$ cat config.mk
export PLATFORM = ihp-sg13g2
export DESIGN_NAME = k12a_skip_unit_flat
export DESIGN_NICKNAME = d
export VERILOG_FILES = /design/src/rtl/k12a_skip_unit_pkg.sv /design/src/rtl/k12a_skip_unit_if.sv /design/src/rtl/k12a_skip_flag_bank.sv /design/src/rtl/k12a_skip_unit.sv /design/src/flat_wrapper.sv
export SDC_FILE = /design/constraint.sdc
export NUM_CORES = 1
export LEC_CHECK = 0
export ABC_AREA = 1
export BUFFER_PORTS_ARGS = -buffer_cell sg13g2_buf_2
export CORE_AREA = 18 18 81 84
export CTS_CLUSTER_SIZE = 4
export DETAILED_ROUTE_END_ITERATION = 10
export DIE_AREA = 0 0 99 102
export HOLD_SLACK_MARGIN = 0.12
export MAX_ROUTING_LAYER = Metal4
export SLEW_MARGIN = 30
export SYNTH_ARGS = -nofsm -noshare
export SYNTH_HDL_FRONTEND = slang
export SYNTH_SLANG_ARGS = --single-unit
$ cat constraint.sdc
create_clock -name cpu_clock -period 1.22 [get_ports cpu_clock]
set_input_delay 0.061 -clock cpu_clock [delete_from_list [all_inputs] [get_ports cpu_clock]]
set_output_delay 0.061 -clock cpu_clock [all_outputs]
set_load 0.02 [all_outputs]
$ cat src/rtl/k12a_skip_unit_pkg.sv
// Shared types for the k12a skip/predicate unit.
// Skip condition encodings plus flag index width helper.
package k12a_skip_unit_pkg;

  typedef enum logic [2:0] {
    SKIP_SEL_0                  = 3'd0,
    SKIP_SEL_CONDITION          = 3'd1,
    SKIP_SEL_CONDITION_INVERTED = 3'd2,
    SKIP_SEL_FLAG               = 3'd3,
    SKIP_SEL_FLAG_INVERTED      = 3'd4,
    SKIP_SEL_1                  = 3'd5
  } skip_sel_t;

  function automatic int idx_width(int n);
    return (n > 1) ? $clog2(n) : 1;
  endfunction

endpackage

$ cat src/rtl/k12a_skip_unit_if.sv
// Control-unit <-> skip unit bundle.
// master = control unit, slave = skip unit.
interface k12a_skip_unit_if
  import k12a_skip_unit_pkg::*;
#(
  parameter int COUNT_WIDTH = 2,
  parameter int NUM_FLAGS   = 4
);
  localparam int FLAG_IDX_W = idx_width(NUM_FLAGS);

  logic                   alu_condition;
  skip_sel_t              skip_sel;
  logic                   skip_store;
  logic [COUNT_WIDTH-1:0] skip_len;
  logic [FLAG_IDX_W-1:0]  flag_idx;
  logic                   flag_store;
  logic                   instr_retire;
  logic                   skip;
  logic [COUNT_WIDTH-1:0] skip_count;
  logic [NUM_FLAGS-1:0]   flags;

  modport master (
    output alu_condition, skip_sel, skip_store,
    output skip_len, flag_idx, flag_store,
    output instr_retire,
    input  skip, skip_count, flags
  );

  modport slave (
    input  alu_condition, skip_sel, skip_store,
    input  skip_len, flag_idx, flag_store,
    input  instr_retire,
    output skip, skip_count, flags
  );

endinterface

$ cat src/rtl/k12a_skip_flag_bank.sv
// Stored predicate flags with indexed write and
// range-checked read; out-of-range reads give 0.
module k12a_skip_flag_bank
  import k12a_skip_unit_pkg::*;
#(
  parameter  int NUM_FLAGS  = 4,
  localparam int FLAG_IDX_W = idx_width(NUM_FLAGS)
) (
  input  logic                  cpu_clock,
  input  logic                  reset_n,
  input  logic                  wr_en,
  input  logic [FLAG_IDX_W-1:0] idx,
  input  logic                  wr_data,
  output logic                  rd_data,
  output logic [NUM_FLAGS-1:0]  flags
);

  logic in_range;

  assign in_range = (32'(idx) < 32'(NUM_FLAGS));
  assign rd_data  = in_range ? flags[idx] : 1'b0;

  always_ff @(posedge cpu_clock or negedge reset_n) begin
    if (!reset_n) begin
      flags <= '0;
    end else if (wr_en && in_range) begin
      flags[idx] <= wr_data;
    end
  end

endmodule

$ cat src/rtl/k12a_skip_unit.sv
// Skip/predicate unit: down-counter suppressing the
// next N retiring instructions, plus a flag bank.
module k12a_skip_unit
  import k12a_skip_unit_pkg::*;
#(
  parameter int COUNT_WIDTH = 2,
  parameter int NUM_FLAGS   = 4
) (
  input logic              cpu_clock,
  input logic              reset_n,
  k12a_skip_unit_if.slave  bus
);

  logic [COUNT_WIDTH-1:0] count_q;
  logic [COUNT_WIDTH-1:0] count_d;
  logic                   skip_act;
  logic                   flag_rd;
  logic                   cond_bit;
  logic                   flag_we;

  assign skip_act       = (count_q != '0);
  assign bus.skip       = skip_act;
  assign bus.skip_count = count_q;

  // Skipped instructions have no side effects.
  assign flag_we = bus.flag_store & ~skip_act;

  k12a_skip_flag_bank #(
    .NUM_FLAGS (NUM_FLAGS)
  ) u_flag_bank (
    .cpu_clock (cpu_clock),
    .reset_n   (reset_n),
    .wr_en     (flag_we),
    .idx       (bus.flag_idx),
    .wr_data   (bus.alu_condition),
    .rd_data   (flag_rd),
    .flags     (bus.flags)
  );

  always_comb begin
    cond_bit = 1'b0;
    case (bus.skip_sel)
      SKIP_SEL_CONDITION:          cond_bit = bus.alu_condition;
      SKIP_SEL_CONDITION_INVERTED: cond_bit = ~bus.alu_condition;
      SKIP_SEL_FLAG:               cond_bit = flag_rd;
      SKIP_SEL_FLAG_INVERTED:      cond_bit = ~flag_rd;
      SKIP_SEL_1:                  cond_bit = 1'b1;
      default:                     cond_bit = 1'b0;
    endcase
  end

  always_comb begin
    count_d = count_q;
    unique case (1'b1)
      skip_act && bus.instr_retire:
        count_d = count_q - COUNT_WIDTH'(1);
      !skip_act && bus.skip_store:
        count_d = cond_bit ? bus.skip_len : '0;
      default: ;
    endcase
  end

  always_ff @(posedge cpu_clock or negedge reset_n) begin
    if (!reset_n) count_q <= '0;
    else          count_q <= count_d;
  end

endmodule
$ cat src/flat_wrapper.sv
// flat-port wrapper written by rule: the top's interface ports become plain ports
module k12a_skip_unit_flat import k12a_skip_unit_pkg::*;
#(
  parameter int COUNT_WIDTH = 2,
  parameter int NUM_FLAGS   = 4
)
  (cpu_clock, reset_n, bus_alu_condition, bus_skip_sel, bus_skip_store, bus_skip_len, bus_flag_idx, bus_flag_store, bus_instr_retire, bus_skip, bus_skip_count, bus_flags);
  k12a_skip_unit_if #(.COUNT_WIDTH(COUNT_WIDTH), .NUM_FLAGS(NUM_FLAGS)) bus_i ();
  input logic cpu_clock;
  input logic reset_n;
  input wire logic [$bits(bus_i.alu_condition)-1:0] bus_alu_condition;
  input wire logic [$bits(bus_i.skip_sel)-1:0] bus_skip_sel;
  input wire logic [$bits(bus_i.skip_store)-1:0] bus_skip_store;
  input wire logic [$bits(bus_i.skip_len)-1:0] bus_skip_len;
  input wire logic [$bits(bus_i.flag_idx)-1:0] bus_flag_idx;
  input wire logic [$bits(bus_i.flag_store)-1:0] bus_flag_store;
  input wire logic [$bits(bus_i.instr_retire)-1:0] bus_instr_retire;
  output wire logic [$bits(bus_i.skip)-1:0] bus_skip;
  output wire logic [$bits(bus_i.skip_count)-1:0] bus_skip_count;
  output wire logic [$bits(bus_i.flags)-1:0] bus_flags;
  assign bus_i.alu_condition = bus_alu_condition;
  assign bus_i.skip_sel = bus_skip_sel;
  assign bus_i.skip_store = bus_skip_store;
  assign bus_i.skip_len = bus_skip_len;
  assign bus_i.flag_idx = bus_flag_idx;
  assign bus_i.flag_store = bus_flag_store;
  assign bus_i.instr_retire = bus_instr_retire;
  assign bus_skip = bus_i.skip;
  assign bus_skip_count = bus_i.skip_count;
  assign bus_flags = bus_i.flags;
  k12a_skip_unit #(.COUNT_WIDTH(COUNT_WIDTH), .NUM_FLAGS(NUM_FLAGS)) u_core (.cpu_clock(cpu_clock), .reset_n(reset_n), .bus(bus_i));
endmodule
Word-level counts from Yosys, hierarchy flattened --
Cells that the tools add are included.
Storage, ports and cells: flip-flop bits (word level) 6, output and inout bits 7, input port bits 13, word-level logic and storage cells 28
Cells by class: mux-type cells 8, reduce and logical (&&, ||, !) cells 6, bitwise gates (word level) 4, add/sub/neg operators 1, equality and inequality tests 5, order comparisons 2
Operator list (number):
- $eq 3x2->1 const B | 2
- $eq 3x3->1 const B | 2
- $pmux 1 s5 | 1
- $bwmux 4 | 1
- $pmux 2 s2 | 1
- $reduce_bool 2->1 | 2
- $eq 3x1->1 const B | 1
- $logic_and 1x1->1 | 3
- $lt 2x3->1 const B | 1
- $not 1->1 | 3
- $bmux 1 s2 | 1
- $demux 1 s2 | 1
- $ge 2x1->1 const B | 1
- $mux 1 | 2
- $mux 2 | 1
- $sub 2x1->2 const B | 1
- $and 1x1->1 | 1
- $logic_not 1->1 | 1

Longest topological paths before layout --
Gate-level depths: netlist (run 1).
depth after elaboration 6, depth in mapped cells 12, mapped depth without buffers 12

By module --
A second synthesis (run 1) with hierarchy kept.
Second synthesis, totals: cell total of the unflattened synthesis 60, area, all modules 754.8 um^2
By module, submodules not included:
- k12a_skip_flag_bank | seq. area each 196.0 um^2, instances 1, cells each 33, area an instance 446.3 um^2
- k12a_skip_unit | seq. area each 98.0 um^2, instances 1, cells each 27, area an instance 308.4 um^2

Worst setup path after synthesis (run 1) --
No wires, ideal clock.
path type register -> register, start reg u_core.count_q[0] (netlist: u_core.bus.skip_count[0]), end reg u_core.count_q[0] (netlist: u_core.bus.skip_count[0]), arrival time 0.729 ns, period minus slack after synthesis 0.846 ns, library setup time 0.117 ns, path slack 0.374 ns, buffers on the path 0, required time 1.103 ns, stages on the path, launching flop included 7, path through dfrbpq_1 nand2b_2 nor2b_2 a21oi_1 nor2_2 nand2_2 nand2_2
On the way: cells in the longest elaborated chain, start to end 4, elaborated cells on any way between the ends 7, classes of those cells 1 x add/sub; 1 x mux; 5 x reduce/logical
Ends and longest elaborated chain:
- start, declared | line k12a_skip_unit.sv:14 | logic [COUNT_WIDTH-1:0] count_q;
- start signal, assigned | line k12a_skip_unit.sv:65 | else count_q <= count_d;
- $reduce_bool 2->1 (*) | line k12a_skip_unit.sv:21 | assign skip_act = (count_q != '0);
- via bus_skip | line flat_wrapper.sv:18 | output wire logic [$bits(bus_i.skip)-1:0] bus_skip;
- $logic_not 1->1 | line k12a_skip_unit.sv:57 | !skip_act && bus.skip_store:
- $logic_and 1x1->1 | line k12a_skip_unit.sv:57
- $pmux 2 s2 / $reduce_bool 2->1 (equally long branches)
Mark *: on every way through the listed nets, which the timed path passes. The rest lies on a longest branch. A chain may end at the register's enable or synchronous reset.

Worst setup path in the final report (run 1) --
start reg u_core.u_flag_bank.flags[3], end reg u_core.count_q[1] (netlist: u_core.bus.skip_count[1])
On the way: cells in the longest elaborated chain, start to end 6
Ends and longest elaborated chain:
- start, declared | line k12a_skip_flag_bank.sv:15 | output logic [NUM_FLAGS-1:0] flags
- start signal, assigned by index | line k12a_skip_flag_bank.sv:27 | flags[idx] <= wr_data;
- $bmux 1 s2 (*) | line k12a_skip_flag_bank.sv:21 | assign rd_data = in_range ? flags[idx] : 1'b0;
- $mux 1 (not written as such) (*) | line k12a_skip_flag_bank.sv:21
- $not 1->1 | line k12a_skip_unit.sv:46 | SKIP_SEL_FLAG_INVERTED: cond_bit = ~flag_rd;
- $pmux 1 s5 (*) | line k12a_skip_unit.sv:42 | case (bus.skip_sel)
- $mux 2 (*) | line k12a_skip_unit.sv:58 | count_d = cond_bit ? bus.skip_len : '0;
- $pmux 2 s2 (*) | line k12a_skip_unit.sv:54 | unique case (1'b1)
Mark *: on every way between the ends. The rest lies on a longest branch, timed or not. The select of a mux whose other input is x is not followed.

==> out/qor.txt, run 1 <==
peak supply drop: 11300 uV
Crit path top cell by count: nand2_1
Main synth FF type: dfrbpq_1
Post-Syn Area per Cell: 13.0 sq um
GR Overflow Total: 0
sequential share of the synthesized area: 0.358
max cap viols: 0
Final Setup Violations: 0
pins over their fanout limit: 0
Ports: 20
largest cells by area after synthesis: dfrbpq_1, nand2_2, nand2_1
die height: 102 um
Setup crit start kind: register
WS Path Type: reg -> reg
Worst path max stage delay: 0.21 ns
Hold Crit Class: in -> async
initial antenna violation count: 0
vias in the first global route: 481
Gate Count Post-Synth: 63
# Taps: 0
Final GP Congestion: 0.632
Post-Syn Area: 820 sq um
PD cells: 921 nW/um^2
Power Total: 954 uW
largest net degree at the start of global routing: 7
worst path required time: 1.24 ns
Worst Setup End Kind: register
Initial DRC Count: 15
layout cell share with drive strength beyond 1: 0.500
Residual DRC: 0
Max Buffers Root-to-Sink: 2
TritonRoute pass-1 iters: 4
Yosys reg bits: 6
# diodes: 0
worst path cell trace: nand3_1 > nand2_1 > nor2_1 > nand2_1 > nand2_1 > nand2_2 > nand3_1 > o21ai_1
status: completed
final period utilization: 0.688
Clock Pin Slew Worst Setup and Hold Paths: 0.04 ns
crit-path max FO: 4
post-synth top area share: 0.358
Routed Metal4 length: 21 um
fmax: 1190 MHz
drt wl/cell: 21.6 um
post-CTS setup buffer count: 0
WP data arrival: 0.86 ns
Post-DRT Antenna Nets: 0
die area: 10100 sq um
Routed Metal3 length: 819 um
hold buffer count at CTS: 1
setup_tns: 0 ns
total global-route track usage: 0.0386
post-DP HPWL: 1.60 mm
Die X: 99 um
syn nets: 76
Port Buf Inserts: 19
Setup Skew: 0.00175 ns
CP max-delay cell: dfrbpq_1
CTS tree: done
Final Slew Violations: 0
endpoints failing hold: 0
worst slew pin tran: 0.126 ns
initial core utilization: 0.205
Vias: 460
CTS root buf: buf_2
Layout Cells excl Fill: 86
leak pwr: 0.188 uW
DRT Metal2 WL: 1.02 mm
Worst-Skew Late Latency: 0.14 ns
Num Clock Sinks: 6
Place WS: 0.370 ns
min Tclk post-route: 0.840 ns
DP Cell Count: 82
row cnt: 17
first-pass GRT wire length: 2.97 mm
htree depth: 1
cts bufs inserted: 3
Synth top cells by count: nand2_1, nand2_2, dfrbpq_1, nand3_1
Max-Slew Margin vs Limit: 0.950
Distinct cells, synth: 14
Synth-to-Final Area Change: 26.3%
yosys warns: 1
Core Box Area: 4010 sq um
number of gates resized after cts: 0
final worst slack: 0.380 ns
RSZ-0062 raised after global routing: false
Post-Route WL: 1.86 mm
vias per inst: 5.35
Nets: 101
leading area contributor after synthesis: dfrbpq_1
[state kept, by name, summed over array words and instances, names as in the netlist]
name and count:
u_core.u_flag_bank.flags 4, u_core.bus.skip_count 2
[per-layer routing]
layer / part of all wire / global-route usage / up-vias
Metal5: 0 / - / -
Metal4: 0.011 / 0 / 0
Metal3: 0.44 / 0.0457 / 10
Metal2: 0.55 / 0.0682 / 199
Metal1: - / - / 251
[layout by cell type, fill, tap and decap left out]
master	n
nand2b_2	1
nor2b_2	5
nor2_1	2
nand2b_1	3
buf_2	22
nor2_2	2
nand2_1	11
nor3_1	1
nand2_2	11
dfrbpq_1	6
inv_4	2
nand3_1	6
o21ai_1	5
dlygate4sd3_1	1
inv_1	5
a21oi_1	3
[worst paths after layout]
check / from / endpoint / slack [ns] / depth (start not counted)
hold / removal: reset_n / u_core.bus.skip_count[1] / 0.14 / 1
hold reg to reg: u_core.u_flag_bank.flags[2] / u_core.u_flag_bank.flags[2] / 0.32 / 2
setup reg to reg: u_core.u_flag_bank.flags[3] / u_core.bus.skip_count[1] / 0.38 / 8
max in group asynchronous: reset_n / u_core.u_flag_bank.flags[3] / 1.06 / 1
setup / recovery: u_core.u_flag_bank.flags[3] / u_core.bus.skip_count[1] / 0.38 / 8
min in group cpu_clock: bus_skip_len[0] / u_core.bus.skip_count[0] / 0.16 / 5
[worst max-delay path: cells and delay by family (launching register included)]
kind	cells	cell delay, ns
simple gates	7	0.46
flops	1	0.21
compound gates	1	0.05
[cell type report]
type	count	area, sq um
clock buffer	3	27.2
fill	296	2970
inverter	7	49.0
multi-input combinational	50	477
sequential	6	294
timing repair buffer	20	189
[where the power goes]
group / internal (uW) / switching (uW)
Combinational: 184 / 235
Clock: 48.2 / 42.0
Sequential: 394 / 51.5
Total: 626 / 328
[cell families (layout without fill, tap and decap cells)]
logic type | count (synthesis) | after routing | synth area share
DFF | 6 | 6 | 0.358
buffers and inverters | 7 | 30 | 0.0597
and+or+nand+nor | 42 | 42 | 0.493
AOI/OAI and AO/OA | 8 | 8 | 0.0885
[metrics by stage]
stage | hold WS, ns | area, sq um | util
after floorplan | 0.158 | 820 | -
after global placement | 0.247 | 992 | 0.248
after detailed placement | 0.253 | 992 | 0.248
after CTS | 0.141 | 1040 | 0.258
after global routing | 0.134 | 1040 | 0.258
final | 0.141 | 1040 | 0.258
(Power assumes the default switching activity.)
==> run 2, diff against run 1 <==
==> constraint.sdc (replaced) <==
create_clock -name cpu_clock -period 0.85 [get_ports cpu_clock]
set_input_delay 0.0425 -clock cpu_clock [delete_from_list [all_inputs] [get_ports cpu_clock]]
set_output_delay 0.0425 -clock cpu_clock [all_outputs]
set_load 0.02 [all_outputs]
==> run 2 against run 1 <==
Utilization up 1.6 points. Non-clock buffer count rose by 5. Sequential cell count did not move. Die area is the same. Wire length is 7.4% lower.
==> out/qor.txt, run 2 (same netlist as run 1, synthesis figures left out) <==
initial core utilization: 0.205 (unchanged)
die area: 10100 sq um (unchanged)
Final GP Congestion: 0.628 (-0.68%)
Hold Crit Class: in -> async
Most flops, register: u_core.u_flag_bank.flags
final period utilization: 0.934 (+0.245)
Setup Skew: 0.00326 ns (+0.00151 ns)
Nets: 106 (+5.0%)
leak pwr: 0.186 uW (-1.0%)
CTS tree: done
endpoints failing hold: 0 (unchanged)
total global-route track usage: 0.0351 (-0.00346)
die height: 102 um (unchanged)
Residual DRC: 0 (unchanged)
CP bufs+invs: 0 (unchanged)
worst hold slack: 0.122 ns (-0.0187 ns)
Final Slew Violations: 0 (unchanged)
status: completed
fmax: 1260 MHz (+5.8%)
RSZ-0062 raised after global routing: true
Power Total: 1450 uW (+52%)
Post-Route WL: 1.72 mm (-7.4%)
Port Buf Inserts: 19 (unchanged)
PD cells: 1320 nW/um^2 (+43%)
Worst Setup End Kind: register
max reg flops: 4 (unchanged)
Final Setup Violations: 0 (unchanged)
most common cell after layout, fill and taps aside: buf_2
htree depth: 1 (unchanged)
Synth-to-Final Area Change: 34.1%
CTS root buf: buf_2
delay-heaviest family, CP: simple AND/OR/NAND/NOR gates
Die X: 99 um (unchanged)
WP data arrival: 0.80 ns (-0.06 ns)
Worst path max stage delay: 0.18 ns (-0.03 ns)
drt wl/cell: 18.9 um (-13%)
placed instance area: 1010 sq um (+1.5%)
post-DP HPWL: 1.45 mm (-8.9%)
first-pass GRT wire length: 2.74 mm (-7.8%)
crit-path max FO: 4 (unchanged)
# Taps: 0 (unchanged)
Worst-Skew Late Latency: 0.14 ns (about the same)
row cnt: 17 (unchanged)
layout cell share with drive strength beyond 1: 0.582 (+0.0824)
min Tclk post-route: 0.794 ns (-0.0460 ns)
Clock Pin Slew Worst Setup and Hold Paths: 0.04 ns (about the same)
peak supply drop: 7510 uV (-33%)
vias in the first global route: 485 (+0.83%)
TritonRoute pass-1 iters: 4 (unchanged)
fin area: 1100 sq um (+6.1%)
most frequent cells in the layout: buf_2, nand2_2, nand2_1
GR Overflow Total: 0 (unchanged)
Core Box Area: 4010 sq um (unchanged)
WS Path Type: reg -> reg
Setup crit start kind: register
GR Layer Usage Metal3: 0.0442 (-0.00149)
grt Metal2 use: 0.0588 (-0.00940)
Post-DRT Antenna Nets: 0 (unchanged)
Max Buffers Root-to-Sink: 2 (unchanged)
GR Util Metal4: 0 (unchanged)
final worst slack: 0.0565 ns (-0.324 ns)
initial antenna violation count: 0 (unchanged)
worst path required time: 0.86 ns (-0.38 ns)
max cap viols: 0 (unchanged)
worst slew pin tran: 0.108 ns (-0.0182 ns)
Vias: 470 (+2.2%)
GRT busiest layer: Metal2
# diodes: 0 (unchanged)
Max-Slew Margin vs Limit: 0.957 (+0.00724)
Num Clock Sinks: 6 (unchanged)
pins over their fanout limit: 0 (unchanged)
worst path cell trace: nand2b_2 > nor2b_2 > nand3_1 > o21ai_1
Ports: 20 (unchanged)
Initial DRC Count: 31 (+16)
vias per inst: 5.16 (-3.4%)
Place WS: 0.0219 ns (-0.348 ns)
cts bufs inserted: 3 (unchanged)
CP max-delay cell: dfrbpq_2
largest net degree at the start of global routing: 7 (unchanged)
## run 2: cell types whose count changed in the layout (fill, tap and decap cells not counted), sizes merged
cell,delta
buf,+5
## run 2: routing by layer
metal / share of wire / up-vias / routed length [um]
Metal3: 0.49 / 2 / 850
Metal1: - / 260 / -
Metal5: 0 / - / 0
Metal4: 0.0012 / 0 / 2
Metal2: 0.50 / 208 / 868
## run 2: report_power, final
part,internal (uW),switching [uW]
sequential,586,64.2
clock,69.1,57.0
combinational,307,362
## run 2: layout make-up
cell class              count  area [sq um]
fillers                   293          2910
multi-input cells          50           492
flip-flops and latches      6           303
repair buffers             25           225
inverters                   7          52.6
clock buffers               3          27.2
## run 2: per-stage QoR
stage,cells,util,TNS [ns]
6_report,91,0.274,0
5_1_grt,91,0.274,-0.0835
4_1_cts,88,0.262,0
3_5_place_dp,84,0.251,0
3_3_place_gp,84,0.251,0
2_1_floorplan,63,-,0
## run 2: worst paths after layout
| kind | slack (ns) | startpoint | end | depth (start not counted) |
|---|---|---|---|---|
| worst max-delay path | 0.06 | u_core.bus.skip_count[0] | u_core.u_flag_bank.flags[0] | 4 |
| worst min-delay path | 0.12 | reset_n | u_core.u_flag_bank.flags[0] | 1 |
| worst max register to register | 0.06 | u_core.bus.skip_count[0] | u_core.u_flag_bank.flags[0] | 4 |
| worst min register to register | 0.32 | u_core.u_flag_bank.flags[2] | u_core.u_flag_bank.flags[2] | 2 |
| max in group asynchronous | 0.70 | reset_n | u_core.u_flag_bank.flags[1] | 1 |
| min in group cpu_clock | 0.14 | bus_skip_len[0] | u_core.bus.skip_count[0] | 5 |
## run 2: timing repair
item	CTS	global route
setup buffers	0	3
setup endpoints to repair	0	6
hold buffers	1	0
hold endpoints to repair	1	0
resized for setup	0	10
